The PDK used here is ASAP7 with modified .lib files: the timing, capacitance and power values were changed, while the .lef, .gds and wire RC files are unchanged. All results below are for the modified .lib, and differ from what the original PDK gives.

$ cat config.mk
export PLATFORM = asap7
export DESIGN_NAME = io_port
export DESIGN_NICKNAME = d
export VERILOG_FILES = /design/src/rtl/io_port.sv
export SDC_FILE = /design/constraint.sdc
export NUM_CORES = 1
export LEC_CHECK = 0
export BUFFER_PORTS_ARGS = -buffer_cell BUFx2_ASAP7_75t_R
export CELL_PAD_IN_SITES_DETAIL_PLACEMENT = 2
export CELL_PAD_IN_SITES_GLOBAL_PLACEMENT = 2
export CORE_ASPECT_RATIO = 0.5
export CORE_MARGIN = 1
export CORE_UTILIZATION = 32
export CORNER = TC
export CTS_BUF_LIST = BUFx4_ASAP7_75t_R BUFx8_ASAP7_75t_R
export CTS_CLUSTER_DIAMETER = 20
export DETAILED_ROUTE_END_ITERATION = 8
export HOLD_SLACK_MARGIN = 3.0
export PLACE_DENSITY = 0.82
export SYNTH_ARGS = -nofsm -noshare
export SYNTH_HDL_FRONTEND = slang
export SYNTH_SLANG_ARGS = --single-unit
export TC_NLDM_LIB_FILES = /design/modified/asap7sc7p5t_AO_RVT_TT_nldm_211120.lib /design/modified/asap7sc7p5t_INVBUF_RVT_TT_nldm_220122.lib /design/modified/asap7sc7p5t_OA_RVT_TT_nldm_211120.lib /design/modified/asap7sc7p5t_SIMPLE_RVT_TT_nldm_211120.lib /design/modified/asap7sc7p5t_SEQ_RVT_TT_nldm_220123.lib
$ cat constraint.sdc
# times in ps, capacitances in fF
create_clock -name CLK -period 300 [get_ports CLK]
set_input_delay 30 -clock CLK [delete_from_list [all_inputs] [get_ports CLK]]
set_output_delay 30 -clock CLK [all_outputs]
set_load 5 [all_outputs]
$ cat src/rtl/io_port.sv
// CPU-facing I/O port: registered transmit word with sticky overrun, plus receive buffer
// (RX_DEPTH-word FIFO when IO_PORT_RX_FIFO_EN is defined, single holding register otherwise).
// Latency: one edge for TX load / RX write; backpressure via TxReady on transmit, RxReady on receive.

module io_port_fifo #(
  parameter int W     = 16,
  parameter int DEPTH = 4
) (
  input  logic         clk,
  input  logic         rst_n,
  input  logic         in_vld,
  input  logic [W-1:0] in_dat,
  output logic         in_rdy,
  output logic         out_vld,
  output logic [W-1:0] out_dat,
  input  logic         out_rdy
);
  localparam int AW = (DEPTH > 1) ? $clog2(DEPTH) : 1;
  localparam int CW = $clog2(DEPTH + 1);

  logic [W-1:0]  mem [DEPTH];
  logic [AW-1:0] wr_ptr;
  logic [AW-1:0] rd_ptr;
  logic [CW-1:0] count;
  logic          push;
  logic          pop;

  assign in_rdy  = (count < CW'(DEPTH));
  assign out_vld = (count != '0);
  assign push    = in_vld & in_rdy;
  assign pop     = out_rdy & out_vld;
  // Show-ahead head word; zero while empty so the CPU never sees stale data.
  assign out_dat = out_vld ? mem[rd_ptr] : '0;

  // DEPTH is a power of two, so pointers wrap naturally at their width.
  always_ff @(posedge clk or negedge rst_n) begin
    if (!rst_n) begin
      wr_ptr <= '0;
      rd_ptr <= '0;
      count  <= '0;
      for (int i = 0; i < DEPTH; i++) mem[i] <= '0;
    end else begin
      if (push) begin
        mem[wr_ptr] <= in_dat;
        wr_ptr      <= wr_ptr + 1'b1;
      end
      if (pop) rd_ptr <= rd_ptr + 1'b1;
      case ({push, pop})
        2'b10:   count <= count + 1'b1;
        2'b01:   count <= count - 1'b1;
        default: count <= count;
      endcase
    end
  end
endmodule

module io_port #(
  parameter int RX_DEPTH = 4
) (
  input  logic        CLK,
  input  logic        Reset,
  input  logic [15:0] IOOut,
  input  logic        IOWrite,
  input  logic        IORead,
  output logic [15:0] IOIn,
  output logic [15:0] TxData,
  output logic        TxValid,
  input  logic        TxReady,
  input  logic [15:0] RxData,
  input  logic        RxValid,
  output logic        RxReady,
  output logic        TxBusy,
  output logic        RxAvail,
  output logic        TxOverrun
);
  typedef enum logic {
    IDLE = 1'b0,
    SEND = 1'b1
  } tx_state_t;

  tx_state_t tx_state;

  if (RX_DEPTH < 2 || RX_DEPTH > 16 || (RX_DEPTH & (RX_DEPTH - 1)) != 0) begin : g_bad_depth
    $error("io_port: RX_DEPTH must be a power of two in 2..16");
  end

  assign TxValid = (tx_state == SEND);
  assign TxBusy  = (tx_state == SEND);

  // A write landing on the handshake edge is still a write while busy: dropped, flagged.
  always_ff @(posedge CLK or negedge Reset) begin
    if (!Reset) begin
      tx_state  <= IDLE;
      TxData    <= 16'h0000;
      TxOverrun <= 1'b0;
    end else begin
      case (tx_state)
        IDLE: begin
          if (IOWrite) begin
            TxData   <= IOOut;
            tx_state <= SEND;
          end
        end
        SEND: begin
          if (IOWrite) TxOverrun <= 1'b1;
          if (TxReady) tx_state <= IDLE;
        end
        default: tx_state <= IDLE;
      endcase
    end
  end

`ifdef IO_PORT_RX_FIFO_EN
  io_port_fifo #(
    .W     (16),
    .DEPTH (RX_DEPTH)
  ) u_rx_fifo (
    .clk     (CLK),
    .rst_n   (Reset),
    .in_vld  (RxValid),
    .in_dat  (RxData),
    .in_rdy  (RxReady),
    .out_vld (RxAvail),
    .out_dat (IOIn),
    .out_rdy (IORead)
  );
`else
  logic        hold_vld;
  logic [15:0] hold_dat;

  assign RxReady = ~hold_vld;
  assign RxAvail = hold_vld;
  assign IOIn    = hold_vld ? hold_dat : 16'h0000;

  // Push needs an empty register and pop a full one, so they never coincide.
  always_ff @(posedge CLK or negedge Reset) begin
    if (!Reset) begin
      hold_vld <= 1'b0;
      hold_dat <= 16'h0000;
    end else if (RxValid && !hold_vld) begin
      hold_vld <= 1'b1;
      hold_dat <= RxData;
    end else if (IORead && hold_vld) begin
      hold_vld <= 1'b0;
    end
  end
`endif
endmodule
$ cat asap7_excerpts/config.mk
# Some lines of asap7/config.mk
# A value set with ?= is a default, which the design's own settings replace.
export DONT_USE_CELLS          = *x1p*_ASAP7* *xp*_ASAP7*
export DONT_USE_CELLS          += SDF* ICG*
export IO_PLACER_H             ?= M4
export IO_PLACER_V             ?= M5
export PLACE_DENSITY ?= 0.60
export MIN_ROUTING_LAYER       ?= M2
export MIN_CLK_ROUTING_LAYER   ?= M4
export MAX_ROUTING_LAYER       ?= M7
$ cat asap7_excerpts/tech.lef
# Some lines of asap7/lef/asap7_tech_1x_201209.lef
LAYER M1
  TYPE ROUTING ;
  DIRECTION VERTICAL ;
  PITCH 0.036 ;
  WIDTH 0.018 ;
END M1
LAYER M2
  TYPE ROUTING ;
  DIRECTION HORIZONTAL ;
  WIDTH 0.018 ;
  PITCH 0.045 0.036 ;
END M2
LAYER M3
  TYPE ROUTING ;
  DIRECTION VERTICAL ;
  PITCH 0.036 ;
  WIDTH 0.018 ;
END M3
LAYER M4
  TYPE ROUTING ;
  DIRECTION HORIZONTAL ;
  PITCH 0.048 ;
  WIDTH 0.024 ;
END M4
LAYER M5
  TYPE ROUTING ;
  DIRECTION VERTICAL ;
  PITCH 0.048 ;
  WIDTH 0.024 ;
END M5
LAYER M6
  TYPE ROUTING ;
  DIRECTION HORIZONTAL ;
  PITCH 0.064 ;
  WIDTH 0.032 ;
END M6
LAYER M7
  TYPE ROUTING ;
  DIRECTION VERTICAL ;
  PITCH 0.064 ;
  WIDTH 0.032 ;
  TYPE ROUTING ;
  DIRECTION VERTICAL ;
END M7
# Some lines of asap7/lef/asap7sc7p5t_28_R_1x_220121a.lef
SITE asap7sc7p5t
  CLASS CORE ;
  SIZE 0.054 BY 0.270 ;
END asap7sc7p5t
$ cat asap7_excerpts/setRC.tcl
# Some lines of asap7/setRC.tcl
# Resistance in kohm and capacitance in fF, per um of wire. Final timing uses extracted values instead.
set_layer_rc -layer M2 -resistance 4.62311E-02 -capacitance 1.84542E-01
set_layer_rc -layer M3 -resistance 3.63251E-02 -capacitance 1.53955E-01
set_layer_rc -layer M4 -resistance 2.03083E-02 -capacitance 1.89434E-01
set_layer_rc -layer M5 -resistance 1.93005E-02 -capacitance 1.71593E-01
set_layer_rc -layer M6 -resistance 1.18619E-02 -capacitance 1.76146E-01
set_layer_rc -layer M7 -resistance 1.25311E-02 -capacitance 1.47030E-01
set_wire_rc -signal -resistance 3.23151E-02 -capacitance 1.73323E-01
set_wire_rc -clock -resistance 5.13971E-02 -capacitance 1.44549E-01
$ cat asap7_excerpts/modified/cells.lib
/* modified .lib: these are not the original PDK's values */
/* An excerpt, not the whole library; the values are the modified ones that the flow read. Cells:
   for some kinds of gate, the type with the most instances after synthesis of the first run. It
   also covers part of the worst setup path after synthesis of the first run. Some of that path's
   arcs have their delay table, with only the index points near the path's slews and loads. Of an
   arc's conditions, only those that set its delay on the path are kept. Further tables are
   examples, with their first few index points only. Units and nominal conditions, the same in each
   file, are given once. Everything else is left out. */
/* /design/modified/asap7sc7p5t_AO_RVT_TT_nldm_211120.lib (modified) */
library (asap7sc7p5t_AO_RVT_TT_nldm_211120) {
  delay_model : table_lookup;
  capacitive_load_unit (1,ff);
  leakage_power_unit : "1pW";
  time_unit : "1ps";
  voltage_unit : "1V";
  input_threshold_pct_fall : 50;
  input_threshold_pct_rise : 50;
  nom_voltage : 0.7;
  output_threshold_pct_fall : 50;
  output_threshold_pct_rise : 50;
  slew_lower_threshold_pct_fall : 10;
  slew_lower_threshold_pct_rise : 10;
  slew_upper_threshold_pct_fall : 90;
  slew_upper_threshold_pct_rise : 90;
  lu_table_template (delay_template_7x7_x1) {
    variable_1 : input_net_transition;
    variable_2 : total_output_net_capacitance;
  }
  power_lut_template (power_template_7x7_x1) {
    variable_1 : input_transition_time;
    variable_2 : total_output_net_capacitance;
  }
  cell (AO21x1_ASAP7_75t_R) {
    area : 0.08748;
    leakage_power () {
      value : 122.546;
    }
    pin (Y) {
      direction : output;
      function : "(A1 * A2) + (B)";
      timing () {
        related_pin : "B";
        timing_sense : positive_unate;
        timing_type : combinational;
        when : "(!A1 * A2)";
        cell_rise (delay_template_7x7_x1) {
          index_1 ("10, 20");
          index_2 ("0.72, 1.44, 2.88");
          values ( \
            "19.3932, 23.2566, 30.572", \
            "23.1038, 26.9789, 34.3091" \
          );
        }
      }
      internal_power () {
        related_pin : "B";
        when : "(!A1 * !A2)";
        rise_power (power_template_7x7_x1) {
          index_1 ("5, 10");
          index_2 ("0.72, 1.44");
          values ( \
            "0.0535682, 0.0557168", \
            "0.0513634, 0.0533906" \
          );
        }
      }
    }
    pin (A1) {
      direction : input;
      capacitance : 0.722832;
    }
    pin (A2) {
      direction : input;
      capacitance : 0.741026;
    }
    pin (B) {
      direction : input;
      capacitance : 0.741958;
    }
  }
}
/* /design/modified/asap7sc7p5t_INVBUF_RVT_TT_nldm_220122.lib (modified) */
library (asap7sc7p5t_INVBUF_RVT_TT_nldm_211120) {
  lu_table_template (delay_template_7x7_x1) {
    variable_1 : input_net_transition;
    variable_2 : total_output_net_capacitance;
  }
  cell (BUFx12f_ASAP7_75t_R) {
    area : 0.26244;
    pin (Y) {
      direction : output;
      function : "A";
      timing () {
        related_pin : "A";
        timing_sense : positive_unate;
        timing_type : combinational;
        cell_fall (delay_template_7x7_x1) {
          index_1 ("20, 40, 80");
          index_2 ("5.76, 11.52, 23.04");
          values ( \
            "25.5145, 28.2972, 32.9342", \
            "32.5548, 35.4294, 40.1945", \
            "42.1946, 45.3039, 50.2832" \
          );
        }
      }
    }
    pin (A) {
      direction : input;
      capacitance : 2.31945;
    }
  }
  cell (BUFx3_ASAP7_75t_R) {
    area : 0.08748;
    leakage_power () {
      value : 221.007;
    }
    pin (Y) {
      direction : output;
      function : "A";
    }
    pin (A) {
      direction : input;
      capacitance : 0.623294;
    }
  }
  cell (BUFx6f_ASAP7_75t_R) {
    area : 0.1458;
    pin (Y) {
      direction : output;
      function : "A";
      timing () {
        related_pin : "A";
        timing_sense : positive_unate;
        timing_type : combinational;
        cell_fall (delay_template_7x7_x1) {
          index_1 ("40, 80");
          index_2 ("5.76, 11.52");
          values ( \
            "34.9307, 39.5312", \
            "44.9737, 49.7661" \
          );
        }
      }
    }
    pin (A) {
      direction : input;
      capacitance : 1.19084;
    }
  }
  cell (INVx1_ASAP7_75t_R) {
    area : 0.04374;
    leakage_power () {
      value : 49.1124;
    }
    pin (Y) {
      direction : output;
      function : "!A";
      timing () {
        related_pin : "A";
        timing_sense : negative_unate;
        timing_type : combinational;
        cell_rise (delay_template_7x7_x1) {
          index_1 ("5, 10");
          index_2 ("0.72, 1.44, 2.88");
          values ( \
            "6.97622, 9.93966, 15.7313", \
            "8.78635, 11.7321, 17.486" \
          );
        }
      }
    }
    pin (A) {
      direction : input;
      capacitance : 0.595131;
    }
  }
}
/* /design/modified/asap7sc7p5t_OA_RVT_TT_nldm_211120.lib (modified) */
library (asap7sc7p5t_OA_RVT_TT_nldm_211120) {
  lu_table_template (delay_template_7x7_x1) {
    variable_1 : input_net_transition;
    variable_2 : total_output_net_capacitance;
  }
  cell (OA21x2_ASAP7_75t_R) {
    area : 0.10206;
    leakage_power () {
      value : 120.919;
    }
    pin (Y) {
      direction : output;
      function : "(A1 * B) + (A2 * B)";
      timing () {
        related_pin : "A1";
        timing_sense : positive_unate;
        timing_type : combinational;
        cell_rise (delay_template_7x7_x1) {
          index_1 ("5, 10");
          index_2 ("1.44, 2.88");
          values ( \
            "24.1901, 28.4196", \
            "25.9343, 30.1609" \
          );
        }
      }
    }
    pin (A1) {
      direction : input;
      capacitance : 0.610152;
    }
    pin (A2) {
      direction : input;
      capacitance : 0.64338;
    }
    pin (B) {
      direction : input;
      capacitance : 0.629919;
    }
  }
}
/* /design/modified/asap7sc7p5t_SIMPLE_RVT_TT_nldm_211120.lib (modified) */
library (asap7sc7p5t_SIMPLE_RVT_TT_nldm_211120) {
  lu_table_template (delay_template_7x7_x1) {
    variable_1 : input_net_transition;
    variable_2 : total_output_net_capacitance;
  }
  power_lut_template (power_template_7x7_x1) {
    variable_1 : input_transition_time;
    variable_2 : total_output_net_capacitance;
  }
  cell (AND2x4_ASAP7_75t_R) {
    area : 0.1458;
    pin (Y) {
      direction : output;
      function : "(A * B)";
      timing () {
        related_pin : "A";
        timing_sense : positive_unate;
        timing_type : combinational;
        cell_fall (delay_template_7x7_x1) {
          index_1 ("20, 40");
          index_2 ("2.88, 5.76, 11.52");
          values ( \
            "31.9267, 35.9328, 42.7115", \
            "40.5648, 44.568, 51.4697" \
          );
        }
      }
    }
    pin (A) {
      direction : input;
      capacitance : 0.930766;
    }
    pin (B) {
      direction : input;
      capacitance : 0.897639;
    }
  }
  cell (AND3x1_ASAP7_75t_R) {
    area : 0.08748;
    leakage_power () {
      value : 69.5244;
    }
    pin (Y) {
      direction : output;
      function : "(A * B * C)";
    }
    pin (A) {
      direction : input;
      capacitance : 0.536677;
    }
    pin (B) {
      direction : input;
      capacitance : 0.503244;
    }
    pin (C) {
      direction : input;
      capacitance : 0.502584;
    }
  }
  cell (NAND2x1_ASAP7_75t_R) {
    area : 0.08748;
    leakage_power () {
      value : 93.9726;
    }
    pin (Y) {
      direction : output;
      function : "(!A) + (!B)";
      timing () {
        related_pin : "A";
        timing_sense : negative_unate;
        timing_type : combinational;
        cell_rise (delay_template_7x7_x1) {
          index_1 ("5, 10");
          index_2 ("0.72, 1.44");
          values ( \
            "8.09414, 10.4062", \
            "9.43215, 11.8201" \
          );
        }
      }
    }
    pin (A) {
      direction : input;
      capacitance : 1.23773;
    }
    pin (B) {
      direction : input;
      capacitance : 1.23791;
    }
  }
  cell (NOR2x1_ASAP7_75t_R) {
    area : 0.08748;
    leakage_power () {
      value : 57.444;
    }
    pin (Y) {
      direction : output;
      function : "(!A * !B)";
      timing () {
        related_pin : "B";
        timing_sense : negative_unate;
        timing_type : combinational;
        cell_rise (delay_template_7x7_x1) {
          index_1 ("5, 10, 20");
          index_2 ("0.72, 1.44, 2.88");
          values ( \
            "9.20632, 12.5024, 18.8918", \
            "10.8791, 14.2569, 20.5771", \
            "13.7512, 17.7242, 24.2178" \
          );
        }
      }
      internal_power () {
        related_pin : "B";
        rise_power (power_template_7x7_x1) {
          index_1 ("5, 10, 20");
          index_2 ("0.72, 1.44");
          values ( \
            "0.134568, 0.137205", \
            "0.130301, 0.13436", \
            "0.127372, 0.129534" \
          );
        }
      }
    }
    pin (A) {
      direction : input;
      capacitance : 1.2517;
    }
    pin (B) {
      direction : input;
      capacitance : 1.27147;
    }
  }
  cell (TIEHIx1_ASAP7_75t_R) {
    area : 0.04374;
    leakage_power () {
      value : 0.73654;
    }
    pin (H) {
      direction : output;
      function : "1";
    }
  }
}
/* /design/modified/asap7sc7p5t_SEQ_RVT_TT_nldm_220123.lib (modified) */
library (asap7sc7p5t_SEQ_RVT_TT_nldm_220123) {
  lu_table_template (delay_template_7x7) {
    variable_1 : input_net_transition;
    variable_2 : total_output_net_capacitance;
  }
  power_lut_template (passive_power_template_7x1) {
    variable_1 : input_transition_time;
  }
  cell (DFFASRHQNx1_ASAP7_75t_R) {
    area : 0.37908;
    leakage_power () {
      value : 158.705;
    }
    pin (QN) {
      direction : output;
      function : "IQN";
      timing () {
        related_pin : "CLK";
        timing_sense : non_unate;
        timing_type : rising_edge;
        cell_fall (delay_template_7x7) {
          index_1 ("5, 10");
          index_2 ("2.88, 5.76, 11.52");
          values ( \
            "88.7253, 106.452, 134.983", \
            "91.0079, 108.734, 137.272" \
          );
        }
      }
    }
    pin (CLK) {
      direction : input;
      capacitance : 0.592511;
      internal_power () {
        when : "(!D * !RESETN * !SETN * !QN)";
        rise_power (passive_power_template_7x1) {
          index_1 ("5, 10");
          values ( \
            "0.261674, 0.258826" \
          );
        }
      }
    }
    pin (D) {
      direction : input;
      capacitance : 0.718949;
    }
    pin (RESETN) {
      direction : input;
      capacitance : 0.946931;
    }
    pin (SETN) {
      direction : input;
      capacitance : 1.3817;
    }
    ff (IQN,IQNN) {
      clear : "!SETN";
      clocked_on : "CLK";
      next_state : "!D";
      preset : "!RESETN";
    }
  }
}
# results with the modified .lib
# Word level (Yosys, flattened, before mapping)
# Cells that the tools add are included.
totals:
  register_bits: 35
  latch_bits: 0
  ram_bits: 0
  rom_bits: 0
  elab_cells: 19
  n_memories: 0
op_classes:
  n_addsub: 0
  mul: 0
  n_div: 0
  magnitude_cmp: 0
  n_eq_ne: 0
  shift: 0
  muxes: 6
  bitwise_logic: 2
  n_reduce_logical: 6
op_table:
  columns: ["op", "n"]
  rows:
  - ["$mux 16", 1]
  - ["$mux 1", 4]
  - ["$reduce_and 2->1", 2]
  - ["$logic_and 1x1->1", 2]
  - ["$not 1->1", 2]
  - ["$pmux 1 s2", 1]
  - ["$reduce_bool 2->1", 1]
  - ["$logic_not 1->1", 1]

# Depth between registers and ports, before layout
# Gate-level depths: netlist of the first run.
depth:
  depth_word: 3
  ltp_mapped: 5
  ltp_nobuf: 3

# Least setup slack after synthesis of the first run
# Ideal clock, no wire load.
synth_path:
  kind: "register to register"
  startpoint: "register hold_vld (netlist: RxAvail)"
  endpoint: "register hold_dat[11]"
  setup_ps: 30.7
  arrival_ps: 255.7
  slack_ps: 13.6
  stages_incl_launch_ff: 6
  n_path_buf: 2
  period_less_slack_ps: 286.4
  cell_sequence: "DFFASRHQNx1 BUFx6f AND2x4 BUFx12f NOR2x1 AO21x1"
synth_via:
  elab_chain_len: 2
synth_rtl:
  columns: ["item", "line", "rtl"]
  rows:
  - ["from (decl)", "128", "logic hold_vld;"]
  - ["from (signal assigned)", "138", "hold_vld <= 1'b0;"]
  - ["from (signal assigned)", "141", "hold_vld <= 1'b1;"]
  - ["from (signal assigned)", "144", "hold_vld <= 1'b0;"]
  - ["$logic_not 1->1", "140", "end else if (RxValid && !hold_vld) begin"]
  - ["$logic_and 1x1->1", "140", null]
  - ["to (signal assigned)", "142", "hold_dat <= RxData;"]
  - ["to (decl)", "129", "logic [15:0] hold_dat;"]
# Every way passes these cells.
# A chain may end at the register's enable or synchronous reset.

# Worst setup path in the final report of the first run
layout_path:
  startpoint: "register hold_vld (netlist: RxAvail)"
  endpoint: "output IOIn[6]"
layout_via:
  elab_chain_len: 1
layout_rtl:
  columns: ["item", "line", "rtl"]
  rows:
  - ["$mux 16", "133", "assign IOIn = hold_vld ? hold_dat : 16'h0000;"]
  - ["to (decl)", "65", "output logic [15:0] IOIn,"]
# Every way passes these cells.

# Use of the excerpt's cells after synthesis of the first run
synth_cell_usage:
  columns: ["cell", "n", "area_um2"]
  rows:
  - ["DFFASRHQNx1", 35, 13.268]
  - ["NOR2x1", 32, 2.799]
  - ["AO21x1", 22, 1.925]
  - ["INVx1", 18, 0.787]
  - ["AND3x1", 15, 1.312]
  - ["BUFx3", 4, 0.350]
  - ["NAND2x1", 4, 0.350]
  - ["OA21x2", 3, 0.306]
  - ["BUFx12f", 2, 0.525]
  - ["AND2x4", 1, 0.146]
  - ["BUFx6f", 1, 0.146]
  - ["TIEHIx1", 1, 0.044]
  - ["other types (3)", 15, 1.371]
  - ["all cells", 153, 23.328]

# Worst setup path after synthesis of the first run, arc by arc
# Ideal clock, no wire load.
synth_path_start:
  kind: "register to register"
  launch_clock_arrival_ps: 0.0
synth_arcs:
  columns: ["cell", "arc", "edge_in_out", "input_slew_ps", "load_cap_fF", "arc_delay_ps", "t_out_ps"]
  rows:
  - ["DFFASRHQNx1", "CLK -> QN", "rise -> fall", 0.0, 6.19, 106.3, 106.3]
  - ["BUFx6f", "A -> Y", "fall -> fall", 78.0, 9.54, 47.6, 153.9]
  - ["AND2x4", "A -> Y", "fall -> fall", 21.2, 7.80, 38.8, 192.8]
  - ["BUFx12f", "A -> Y", "fall -> fall", 23.0, 9.53, 28.4, 221.2]
  - ["NOR2x1", "B -> Y", "fall -> rise", 13.2, 0.73, 11.9, 233.0]
  - ["AO21x1", "B -> Y", "rise -> rise", 18.7, 0.72, 22.6, 255.7]
synth_path_end:
  arrival_ps: 255.7
  t_required_ps: 269.3
  slack_ps: 13.6

# results with the modified .lib
==> flow_metrics.env, run 1 <==
export IMPL_status="finished, final reports clean"
export IMPL_cp_arrival_ps=264
export IMPL_m3RoutedLength_um=299
export IMPL_fin_worst_skew_ps=3.29
export IMPL_place_congestion=0.498
export IMPL_globalRouteTotalUtil_pct=6.57
export IMPL_grt_start_max_net_pins=36
export IMPL_dp_hpwl_um=400
export IMPL_capture_instance_of_the_worst_register_to_register_path="hold_dat[9]"
export IMPL_m2Wirelength_um=203
export IMPL_finish_cell_count_without_fillers=340
export IMPL_via_count=1860
export IMPL_synth_top_cells_by_count="DFFASRHQNx1 (35), NOR2x1 (32), AO21x1 (22)"
export IMPL_floorplan_initialDensity_pct=32.6
export IMPL_num_rows=22
export IMPL_ff2ff_setup_slack_ps=42
export IMPL_most_common_cell_in_the_synthesized_netlist="DFFASRHQNx1"
export IMPL_worst_hold_path_type="primary input to register"
export IMPL_final_fill_count=497
export IMPL_synth_top_area_share_pct=56.9
export IMPL_data_required_time_at_the_worst_endpoint_ps=270
export IMPL_clockBufferDepth=2
export IMPL_pwr_density_cell_nw_per_um2=12500
export IMPL_yosys_top_cells_area="DFFASRHQNx1 (57%), NOR2x1 (12%), AO21x1 (8.3%)"
export IMPL_yosys_area_top_type="DFFASRHQNx1"
export IMPL_wl_m4_um=30
export IMPL_whs_endpoint="TxData[8]"
export IMPL_hold_slack_ps=4.90
export IMPL_cts_htree_levels=2
export IMPL_ys_types=15
export IMPL_synth_sequential_area_ratio_pct=56.9
export IMPL_post_drt_via_cell_ratio=5.47
export IMPL_setup_viol=0
export IMPL_floorplan_die_height_um=8.04
export IMPL_dominantRegCellSynth="DFFASRHQNx1"
export IMPL_gr_total_overflow=0
export IMPL_buffer_ports_inserted=74
export IMPL_worst_skew_pair_late_latency_ps=66
export IMPL_ios=75
export IMPL_synthesis_yosys_warnings=1
export IMPL_min_from="IOOut[8]"
export IMPL_avgSynthCellArea_um2=0.152
export IMPL_slew_headroom_pct=31.4
export IMPL_final_period_utilization_pct=97.9
export IMPL_postSynthRegisterBits=35
export IMPL_global_route_wire_length_before_repair_um=947
export IMPL_final_max_slew_violation_count=0
export IMPL_min_path_cells=3
export IMPL_tritoncts_num_buffers=5
export IMPL_drt_pass1_iter_count=2
export IMPL_r2r_start="RxAvail"
export IMPL_finalHoldViolCount=0
export IMPL_placed_cells=297
export IMPL_wl_um=588
export IMPL_critPathCaptureType="primary output"
export IMPL_totalNegativeSetupSlack_ps=0
export IMPL_setup_worst_path_class="register to primary output"
export IMPL_average_routed_wire_per_standard_cell_um=1.73
export IMPL_static_leakage_power_nw=19.9
export IMPL_syn_cell_area_um2=23.3
export IMPL_floorplan_core_area_um2=71.5
export IMPL_postSynth_asyncResetShare_pct=100
export IMPL_area_growth_synth_to_final_pct=46.2
export IMPL_first_global_vias=2067
export IMPL_die_width_um=14.1
export IMPL_clock_tree_from_tritoncts="done"
export IMPL_syn_instance_count=153
export IMPL_cp_max_fo=13
export IMPL_tightest_slew_ps=219
export IMPL_start_kind="register"
export IMPL_vdd_ir_drop_max_v=0.00310
export IMPL_drc_markers=0
export IMPL_final_net_count=335
export IMPL_floorplan_die_area_um2=113
export IMPL_diode_insertion_count_for_antenna_repair=0
export IMPL_clk_pin_slew_ps=27
export IMPL_cap_violations=0
export IMPL_final_antenna_net_count=0
export IMPL_max_freq_mhz=3410
export IMPL_post_route_cells_drive_above_1_share_pct=45.6
export IMPL_grt_setup_unrepaired="yes"
export IMPL_p_total_uw=426
export IMPL_reg2regPathDepth=3
export IMPL_clock_root_buffer="BUFx4"
export IMPL_tritoncts_num_sinks=35
export IMPL_initialDrtViolationCount=35
export IMPL_period_minus_slack_ps=294
==> stage by stage <==
step                util, %  area (um2)  setup WS, ps
floorplan                 -        24.8          13.6
global placement       42.6        30.4          55.3
detailed placement     42.6        30.4          49.0
CTS                    46.8        33.5         0.426
global route           47.7        34.1         -3.67
finish                 47.7        34.1          6.38
==> registers in the layout (all words and copies together), names as in the netlist <==
name,cells
TxData,16
TxOverrun,1
RxAvail,1
TxBusy,1
hold_dat,16
==> layer usage <==
layer | vias to the layer above | track usage, % | share of wire, %
M1 | 728 | - | -
M6 | 0 | 0 | 0
M2 | 981 | 12.0 | 35
M5 | 0 | 4.20 | 9.4
M3 | 93 | 13.8 | 51
M7 | - | 0 | 0
M4 | 58 | 2.23 | 5.1
==> worst max-delay path by stage <==
stage	start	endpoint	slack, ps	cells after the start
final	RxAvail	IOIn[6]	6	3
after global routing	RxAvail	IOIn[6]	-4	3
after CTS	RxAvail	IOIn[10]	0.4	3
after detailed placement	RxAvail	hold_dat[14]	49	3
after global placement	RxAvail	hold_dat[14]	55	3
after floorplan	RxAvail	hold_dat[11]	14	5
==> where the power goes <==
group / leakage, nW / internal [mW] / switching [mW] / total (mW)
clock network: 0.669 / 0.0211 / 0.0498 / 0.0709
logic: 15.9 / 0.0528 / 0.123 / 0.175
registers: 3.33 / 0.156 / 0.0234 / 0.179
==> worst max-delay path: stages (launching register included) <==
cell and delay, ps:
DFFASRHQNx1 99, BUFx6f 46, NOR2x1 18, BUFx3 32
==> cells in the final DEF, fill, tap and decap left out, drive strengths merged <==
cell,netlist,final
NAND2,4,4
INV,19,20
AND3,15,15
DFFASRHQN,35,35
BUF,11,119
AO21,32,32
TIEHI,1,35
OA21,3,3
NOR2,32,32
AND2,1,1
==> layout make-up <==
cell class | instances | area (um2) | share of cell area [%]
repair buffers | 114 | 8.75 | 25.7
clock buffers | 5 | 0.510 | 1.50
multi-input cells | 87 | 7.86 | 23.0
inverters | 19 | 0.860 | 2.52
tie cells | 35 | 1.53 | 4.49
clock inverters | 1 | 0.0437 | 0.128
flip-flops and latches | 35 | 13.3 | 38.9
well taps | 44 | 1.28 | 3.76
==> timing repair <==
item / CTS / global route
pin swaps: 0 / 1
setup buffers: 0 / 1
gates resized for setup: 5 / 17
endpoints found under the hold margin: 64 / 3
hold buffers: 33 / 3
endpoints found under the setup margin: 13 / 17
==> cell families (layout without fill, tap and decap cells) <==
family                 after synthesis  count (layout)  synth area share [%]
AOI/OAI and AO/OA                   35              35                  13.9
other                                1              35                 0.188
DFF                                 35              35                  56.9
buffers and inverters               30             139                  9.25
and+or+nand+nor                     52              52                  19.8
Note: power is estimated with default switching activity, not from simulation.
==> inputs of run 2 (changes only) <==
--- a/config.mk
+++ b/config.mk
@@ -16,6 +16,7 @@
 export CTS_CLUSTER_DIAMETER = 20
 export DETAILED_ROUTE_END_ITERATION = 8
 export HOLD_SLACK_MARGIN = 3.0
+export MAX_ROUTING_LAYER = M5
 export PLACE_DENSITY = 0.82
 export SYNTH_ARGS = -nofsm -noshare
 export SYNTH_HDL_FRONTEND = slang
# results with the modified .lib
==> run 2 against run 1 <==
Clock skew rose by 0.49 ps. Largest cell class unchanged. Die area did not move. Routed wire length is 8.8% higher. Final cell count rose by 2.6%. Global-route usage is 2.3 points higher. Critical endpoint is now IOIn[8]. Register-to-register slack worse by 23 ps. Sequential power about the same. Clock power rose by 8.6%. Critical path depth unchanged.
==> flow_metrics.env, run 2 (same netlist as run 1, synthesis figures left out) <==
export IMPL_grt_setup_unrepaired="yes"
export IMPL_final_max_slew_violation_count=0
export IMPL_worst_skew_pair_late_latency_ps=67
export IMPL_sequential_cell_area_um2=13.3
export IMPL_max_freq_mhz=3390
export IMPL_biggestRegsByFlops="TxData (16), hold_dat (16)"
export IMPL_global_route_wire_length_before_repair_um=995
export IMPL_layout_common_cells="BUFx2 (99), DFFASRHQNx1 (35), TIEHIx1 (35), NOR2x1 (32), AO21x1 (22)"
export IMPL_setup_viol=0
export IMPL_drt_pass1_iter_count=2
export IMPL_placed_area_um2=30.4
export IMPL_dp_hpwl_um=401
export IMPL_critPathCaptureType="primary output"
export IMPL_post_drt_via_cell_ratio=5.50
export IMPL_fin_worst_skew_ps=3.78
export IMPL_tritoncts_num_sinks=35
export IMPL_postLayoutCellArea_um2=34.8
export IMPL_pwr_density_cell_nw_per_um2=12500
export IMPL_tightest_slew_ps=232
export IMPL_setup_worst_path_class="register to primary output"
export IMPL_data_required_time_at_the_worst_endpoint_ps=270
export IMPL_clockBufferDepth=2
export IMPL_most_common_library_cell_in_the_layout_ignoring_fill_and_taps="BUFx2"
export IMPL_average_routed_wire_per_standard_cell_um=1.83
export IMPL_floorplan_die_height_um=8.04
export IMPL_globalRouteTotalUtil_pct=8.90
export IMPL_cp_arrival_ps=265
export IMPL_clk_pin_slew_ps=29
export IMPL_diode_insertion_count_for_antenna_repair=0
export IMPL_post_route_cells_drive_above_1_share_pct=46.9
export IMPL_floorplan_core_area_um2=71.5
export IMPL_cp_max_fo=13
export IMPL_ios=75
export IMPL_floorplan_die_area_um2=113
export IMPL_via_count=1920
export IMPL_clock_root_buffer="BUFx4"
export IMPL_capture_instance_of_the_worst_register_to_register_path="hold_dat[7]"
export IMPL_clock_tree_from_tritoncts="done"
export IMPL_tritoncts_num_buffers=5
export IMPL_multiInputGateArea_um2=7.86
export IMPL_reg2regPathDepth=4
export IMPL_initialDrtViolationCount=24
export IMPL_slew_headroom_pct=27.5
export IMPL_final_fill_count=506
export IMPL_r2r_start="RxAvail"
export IMPL_p_total_uw=435
export IMPL_place_congestion=0.549
export IMPL_ff2ff_setup_slack_ps=19
export IMPL_num_rows=22
export IMPL_finish_cell_count_without_fillers=349
export IMPL_drc_markers=0
export IMPL_period_minus_slack_ps=295
export IMPL_placed_cells=297
export IMPL_die_width_um=14.1
export IMPL_final_antenna_net_count=0
export IMPL_grt_start_max_net_pins=36
export IMPL_static_leakage_power_nw=20.6
export IMPL_status="finished, final reports clean"
export IMPL_final_net_count=342
export IMPL_finalHoldViolCount=0
export IMPL_worst_hold_path_type="primary input to asynchronous set/reset pin"
export IMPL_wl_um=640
export IMPL_final_period_utilization_pct=98.4
export IMPL_gr_total_overflow=0
export IMPL_first_global_vias=2084
export IMPL_start_kind="register"
export IMPL_floorplan_initialDensity_pct=32.6
export IMPL_wl_m4_um=32
export IMPL_buffer_ports_inserted=74
export IMPL_m3RoutedLength_um=335
export IMPL_area_growth_synth_to_final_pct=49.1
export IMPL_m2Wirelength_um=214
export IMPL_vdd_ir_drop_max_v=0.00355
export IMPL_cts_htree_levels=2
export IMPL_cap_violations=0
==> run 2: changes by cell type in the layout (fill, tap and decap cells not counted) <==
| cell | before | now |
|---|---|---|
| BUFx2 | 94 | 99 |
| BUFx3 | 17 | 19 |
| BUFx4f | 1 | 0 |
| BUFx6f | 2 | 3 |
| INVx1 | 18 | 19 |
| INVx3 | 0 | 1 |
==> run 2: worst max-delay path by stage <==
| stage | slack [ps] | endpoint | cells after the start | startpoint |
|---|---|---|---|---|
| after floorplan | 14 | hold_dat[11] | 5 | RxAvail |
| after global placement | 55 | hold_dat[14] | 3 | RxAvail |
| after detailed placement | 50 | hold_dat[14] | 3 | RxAvail |
| after CTS | 2 | IOIn[8] | 3 | RxAvail |
| after global routing | -5 | IOIn[4] | 3 | RxAvail |
| final | 5 | IOIn[8] | 3 | RxAvail |
==> run 2: worst max-delay path: stages, from the launching register on <==
cell and delay (ps):
DFFASRHQNx1 99, BUFx6f 46, NOR2x1 19, BUFx3 33
==> run 2: through the flow <==
| step | TNS, ps | util [%] | hold slack (ps) | setup slack, ps |
|---|---|---|---|---|
| after detailed placement | 0 | 42.6 | 57.6 | 49.7 |
| after floorplan | 0 | - | 2.07 | 13.6 |
| after global routing | -46.2 | 48.6 | 4.21 | -5.38 |
| after CTS | 0 | 47.5 | 3.21 | 1.87 |
| final | 0 | 48.6 | 4.32 | 4.79 |
| after global placement | 0 | 42.6 | 56.4 | 55.3 |
==> run 2: cell type report <==
cell class              count  area share (%)
well taps                  44            3.69
repair buffers            121            26.8
clock buffers               5            1.47
tie cells                  35            4.40
multi-input cells          87            22.6
inverters                  19            2.47
flip-flops and latches     35            38.1
clock inverters             3           0.461
==> run 2: timing repair <==
action | CTS | global route
endpoints found under the setup margin | 15 | 18
hold endpoints to repair | 68 | 4
setup buffers | 1 | 2
hold buffers | 37 | 4
gates resized for setup | 4 | 20
==> run 2: power by group <==
part	internal, mW	total (mW)	switching [mW]
clock network	0.0223	0.0770	0.0547
registers	0.156	0.180	0.0239
logic	0.0546	0.178	0.124
total	0.233	0.435	0.202
==> run 2: routing by layer <==
layer	vias to the layer above	track usage, %	share of wire (%)
M7	-	-	0
M6	0	-	0
M5	0	3.60	9.1
M4	60	2.34	5.0
M3	100	14.9	52
M2	1016	12.5	33
M1	744	-	-
==> inputs of run 3 (changes only) <==
==> constraint.sdc (replaced) <==
# times in ps, capacitances in fF
create_clock -name CLK -period 280 [get_ports CLK]
set_input_delay 28 -clock CLK [delete_from_list [all_inputs] [get_ports CLK]]
set_output_delay 28 -clock CLK [all_outputs]
set_load 5 [all_outputs]
# results with the modified .lib
==> run 3 against run 2 <==
First-iteration DRC count is 21% lower. Clock power increased by 7.0%. Count of clock-buffer cells in the layout is the same. Combinational power up 16%. The flow now finishes with violations (negative hold slack, negative setup slack).
==> flow_metrics.env, run 3 (same netlist as run 1, synthesis figures left out) <==
export IMPL_totalNegativeSetupSlack_ps=-189
export IMPL_cts_htree_levels=2
export IMPL_critPathCaptureType="primary output"
export IMPL_multiInputGateArea_um2=8.38
export IMPL_drc_markers=0
export IMPL_initialDrtViolationCount=19
export IMPL_clk_pin_slew_ps=31
export IMPL_floorplan_die_height_um=8.04
export IMPL_final_core_util_pct=51.0
export IMPL_final_period_utilization_pct=105
export IMPL_post_route_cells_drive_above_1_share_pct=50.8
export IMPL_global_route_wire_length_before_repair_um=1080
export IMPL_layout_common_cells="BUFx2 (103), DFFASRHQNx1 (35), TIEHIx1 (35), NOR2x1 (26), AO21x1 (22)"
export IMPL_capture_instance_of_the_worst_register_to_register_path="hold_dat[8]"
export IMPL_final_antenna_net_count=0
export IMPL_floorplan_initialDensity_pct=32.6
export IMPL_area_growth_synth_to_final_pct=56.4
export IMPL_setup_worst_path_class="register to primary output"
export IMPL_switchingPower_uw=226
export IMPL_ff2ff_setup_slack_ps=12
export IMPL_cap_violations=0
export IMPL_globalRouteTotalUtil_pct=9.85
export IMPL_max_freq_mhz=3410
export IMPL_wl_um=683
export IMPL_final_fill_count=526
export IMPL_timing_critical_path_slowest_stage_cell="DFFASRHQNx1"
export IMPL_worst_skew_pair_late_latency_ps=68
export IMPL_dp_hpwl_um=400
export IMPL_period_minus_slack_ps=293
export IMPL_final_ws_setup_ps=-13.5
export IMPL_num_rows=22
export IMPL_switching_share_pct=46.7
export IMPL_power_frac_clock_pct=17.1
export IMPL_clock_root_buffer="BUFx4"
export IMPL_share_comb_of_total_power_pct=42.7
export IMPL_cp_arrival_ps=265
export IMPL_r2r_start="RxAvail"
export IMPL_pwr_density_cell_nw_per_um2=13200
export IMPL_setup_viol=17
export IMPL_gr_total_overflow=0
export IMPL_biggestRegsByFlops="TxData (16), hold_dat (16)"
export IMPL_grt_setup_unrepaired="yes"
export IMPL_worst_hold_path_type="primary input to asynchronous set/reset pin"
export IMPL_cp_max_fo=5
export IMPL_final_max_slew_violation_count=0
export IMPL_finalHoldViolCount=1
export IMPL_floorplan_core_area_um2=71.5
export IMPL_pint_uw=257
export IMPL_tightest_slew_ps=242
export IMPL_start_kind="register"
export IMPL_first_global_vias=2163
export IMPL_reg2regPathDepth=5
export IMPL_data_required_time_at_the_worst_endpoint_ps=252
export IMPL_clockBufferDepth=2
export IMPL_static_leakage_power_nw=22.9
export IMPL_drt_pass1_iter_count=2
export IMPL_seq_power_share_pct=40.2
export IMPL_ios=75
export IMPL_average_routed_wire_per_standard_cell_um=1.90
export IMPL_via_count=2015
export IMPL_cpPeakStageDelay_ps=81
export IMPL_fin_worst_skew_ps=4.19
export IMPL_post_drt_via_cell_ratio=5.61
export IMPL_most_common_library_cell_in_the_layout_ignoring_fill_and_taps="BUFx2"
export IMPL_buffer_ports_inserted=74
export IMPL_floorplan_die_area_um2=113
export IMPL_critical_path_startpoint="RxAvail"
export IMPL_hold_slack_ps=-0.309
export IMPL_sequential_cell_area_um2=13.3
export IMPL_final_net_count=352
export IMPL_vdd_ir_drop_max_v=0.00379
export IMPL_diode_insertion_count_for_antenna_repair=0
export IMPL_clock_tree_from_tritoncts="done"
export IMPL_violations_in_the_final_reports="negative hold slack, negative setup slack"
export IMPL_status="finished, violations left"
export IMPL_grt_start_max_net_pins=36
export IMPL_crit_chain="BUFx3 -> BUFx10 -> NOR2x2 -> BUFx6f"
export IMPL_die_width_um=14.1
export IMPL_tritoncts_num_sinks=35
export IMPL_slew_headroom_pct=24.4
export IMPL_place_congestion=0.532
export IMPL_tritoncts_num_buffers=5
[run 3: cell count changes in the layout (fill, tap and decap cells not counted), sizes merged]
cell / change
AND2: +1
BUF: +9
[run 3: how the worst max path moves through the flow]
stage | to | slack (ps)
5_1_grt | IOIn[8] | -20
3_5_place_dp | RxAvail | 32
6_report | IOIn[8] | -13
4_1_cts | IOIn[6] | -8
3_3_place_gp | RxAvail | 35
2_1_floorplan | hold_dat[11] | -5
[run 3: area by class of cell]
type	count	share of cell area, %
Clock buffer	5	1.40
Clock inverter	3	0.440
Inverter	19	2.36
Multi-Input combinational cell	88	23.0
Sequential cell	35	36.4
Tap cell	44	3.52
Tie cell	35	4.20
Timing Repair Buffer	130	28.7
[run 3: what timing repair did]
item	4_1_cts	5_1_grt
cloned	3	1
gates resized for setup	42	5
hold buffers	45	2
setup endpoints to repair	20	34
hold endpoints to repair	69	2
setup buffers	4	0
[run 3: worst max-delay path: cells and delay by family, from the launching register on]
| family | cells | cell delay (ps) |
|---|---|---|
| AND/OR/NAND/NOR | 1 | 15 |
| buffers and inverters | 3 | 97 |
| flip-flops | 1 | 81 |
[run 3: layer usage]
layer / track usage, % / share of wire [%] / wire (um)
M7: - / 0 / 0
M6: - / 0 / 0
M5: 3.34 / 6.9 / 47
M4: 2.30 / 5.6 / 38
M3: 17.4 / 54 / 368
M2: 13.6 / 34 / 229
[run 3: metrics by stage]
| stage | instances | area, um2 | power [mW] | hold WS (ps) | setup slack, ps |
|---|---|---|---|---|---|
| 2_1_floorplan | 187 | 24.9 | 0.329 | 0.0651 | -5.00 |
| 3_3_place_gp | 296 | 30.4 | 0.369 | 54.5 | 35.1 |
| 3_5_place_dp | 296 | 30.4 | 0.372 | 55.1 | 31.9 |
| 4_1_cts | 356 | 36.0 | 0.480 | 4.07 | -8.27 |
| 5_1_grt | 359 | 36.5 | 0.500 | 3.48 | -19.8 |
| 6_report | 359 | 36.5 | 0.483 | -0.309 | -13.5 |
[run 3: power by group through the flow]
stage                     clock network [mW]  logic (mW)  registers [mW]
after floorplan                            0       0.135           0.194
after global placement                     0       0.174           0.195
after detailed placement                   0       0.176           0.196
after CTS                             0.0830       0.203           0.194
after global routing                  0.0873       0.216           0.196
final                                 0.0824       0.206           0.194
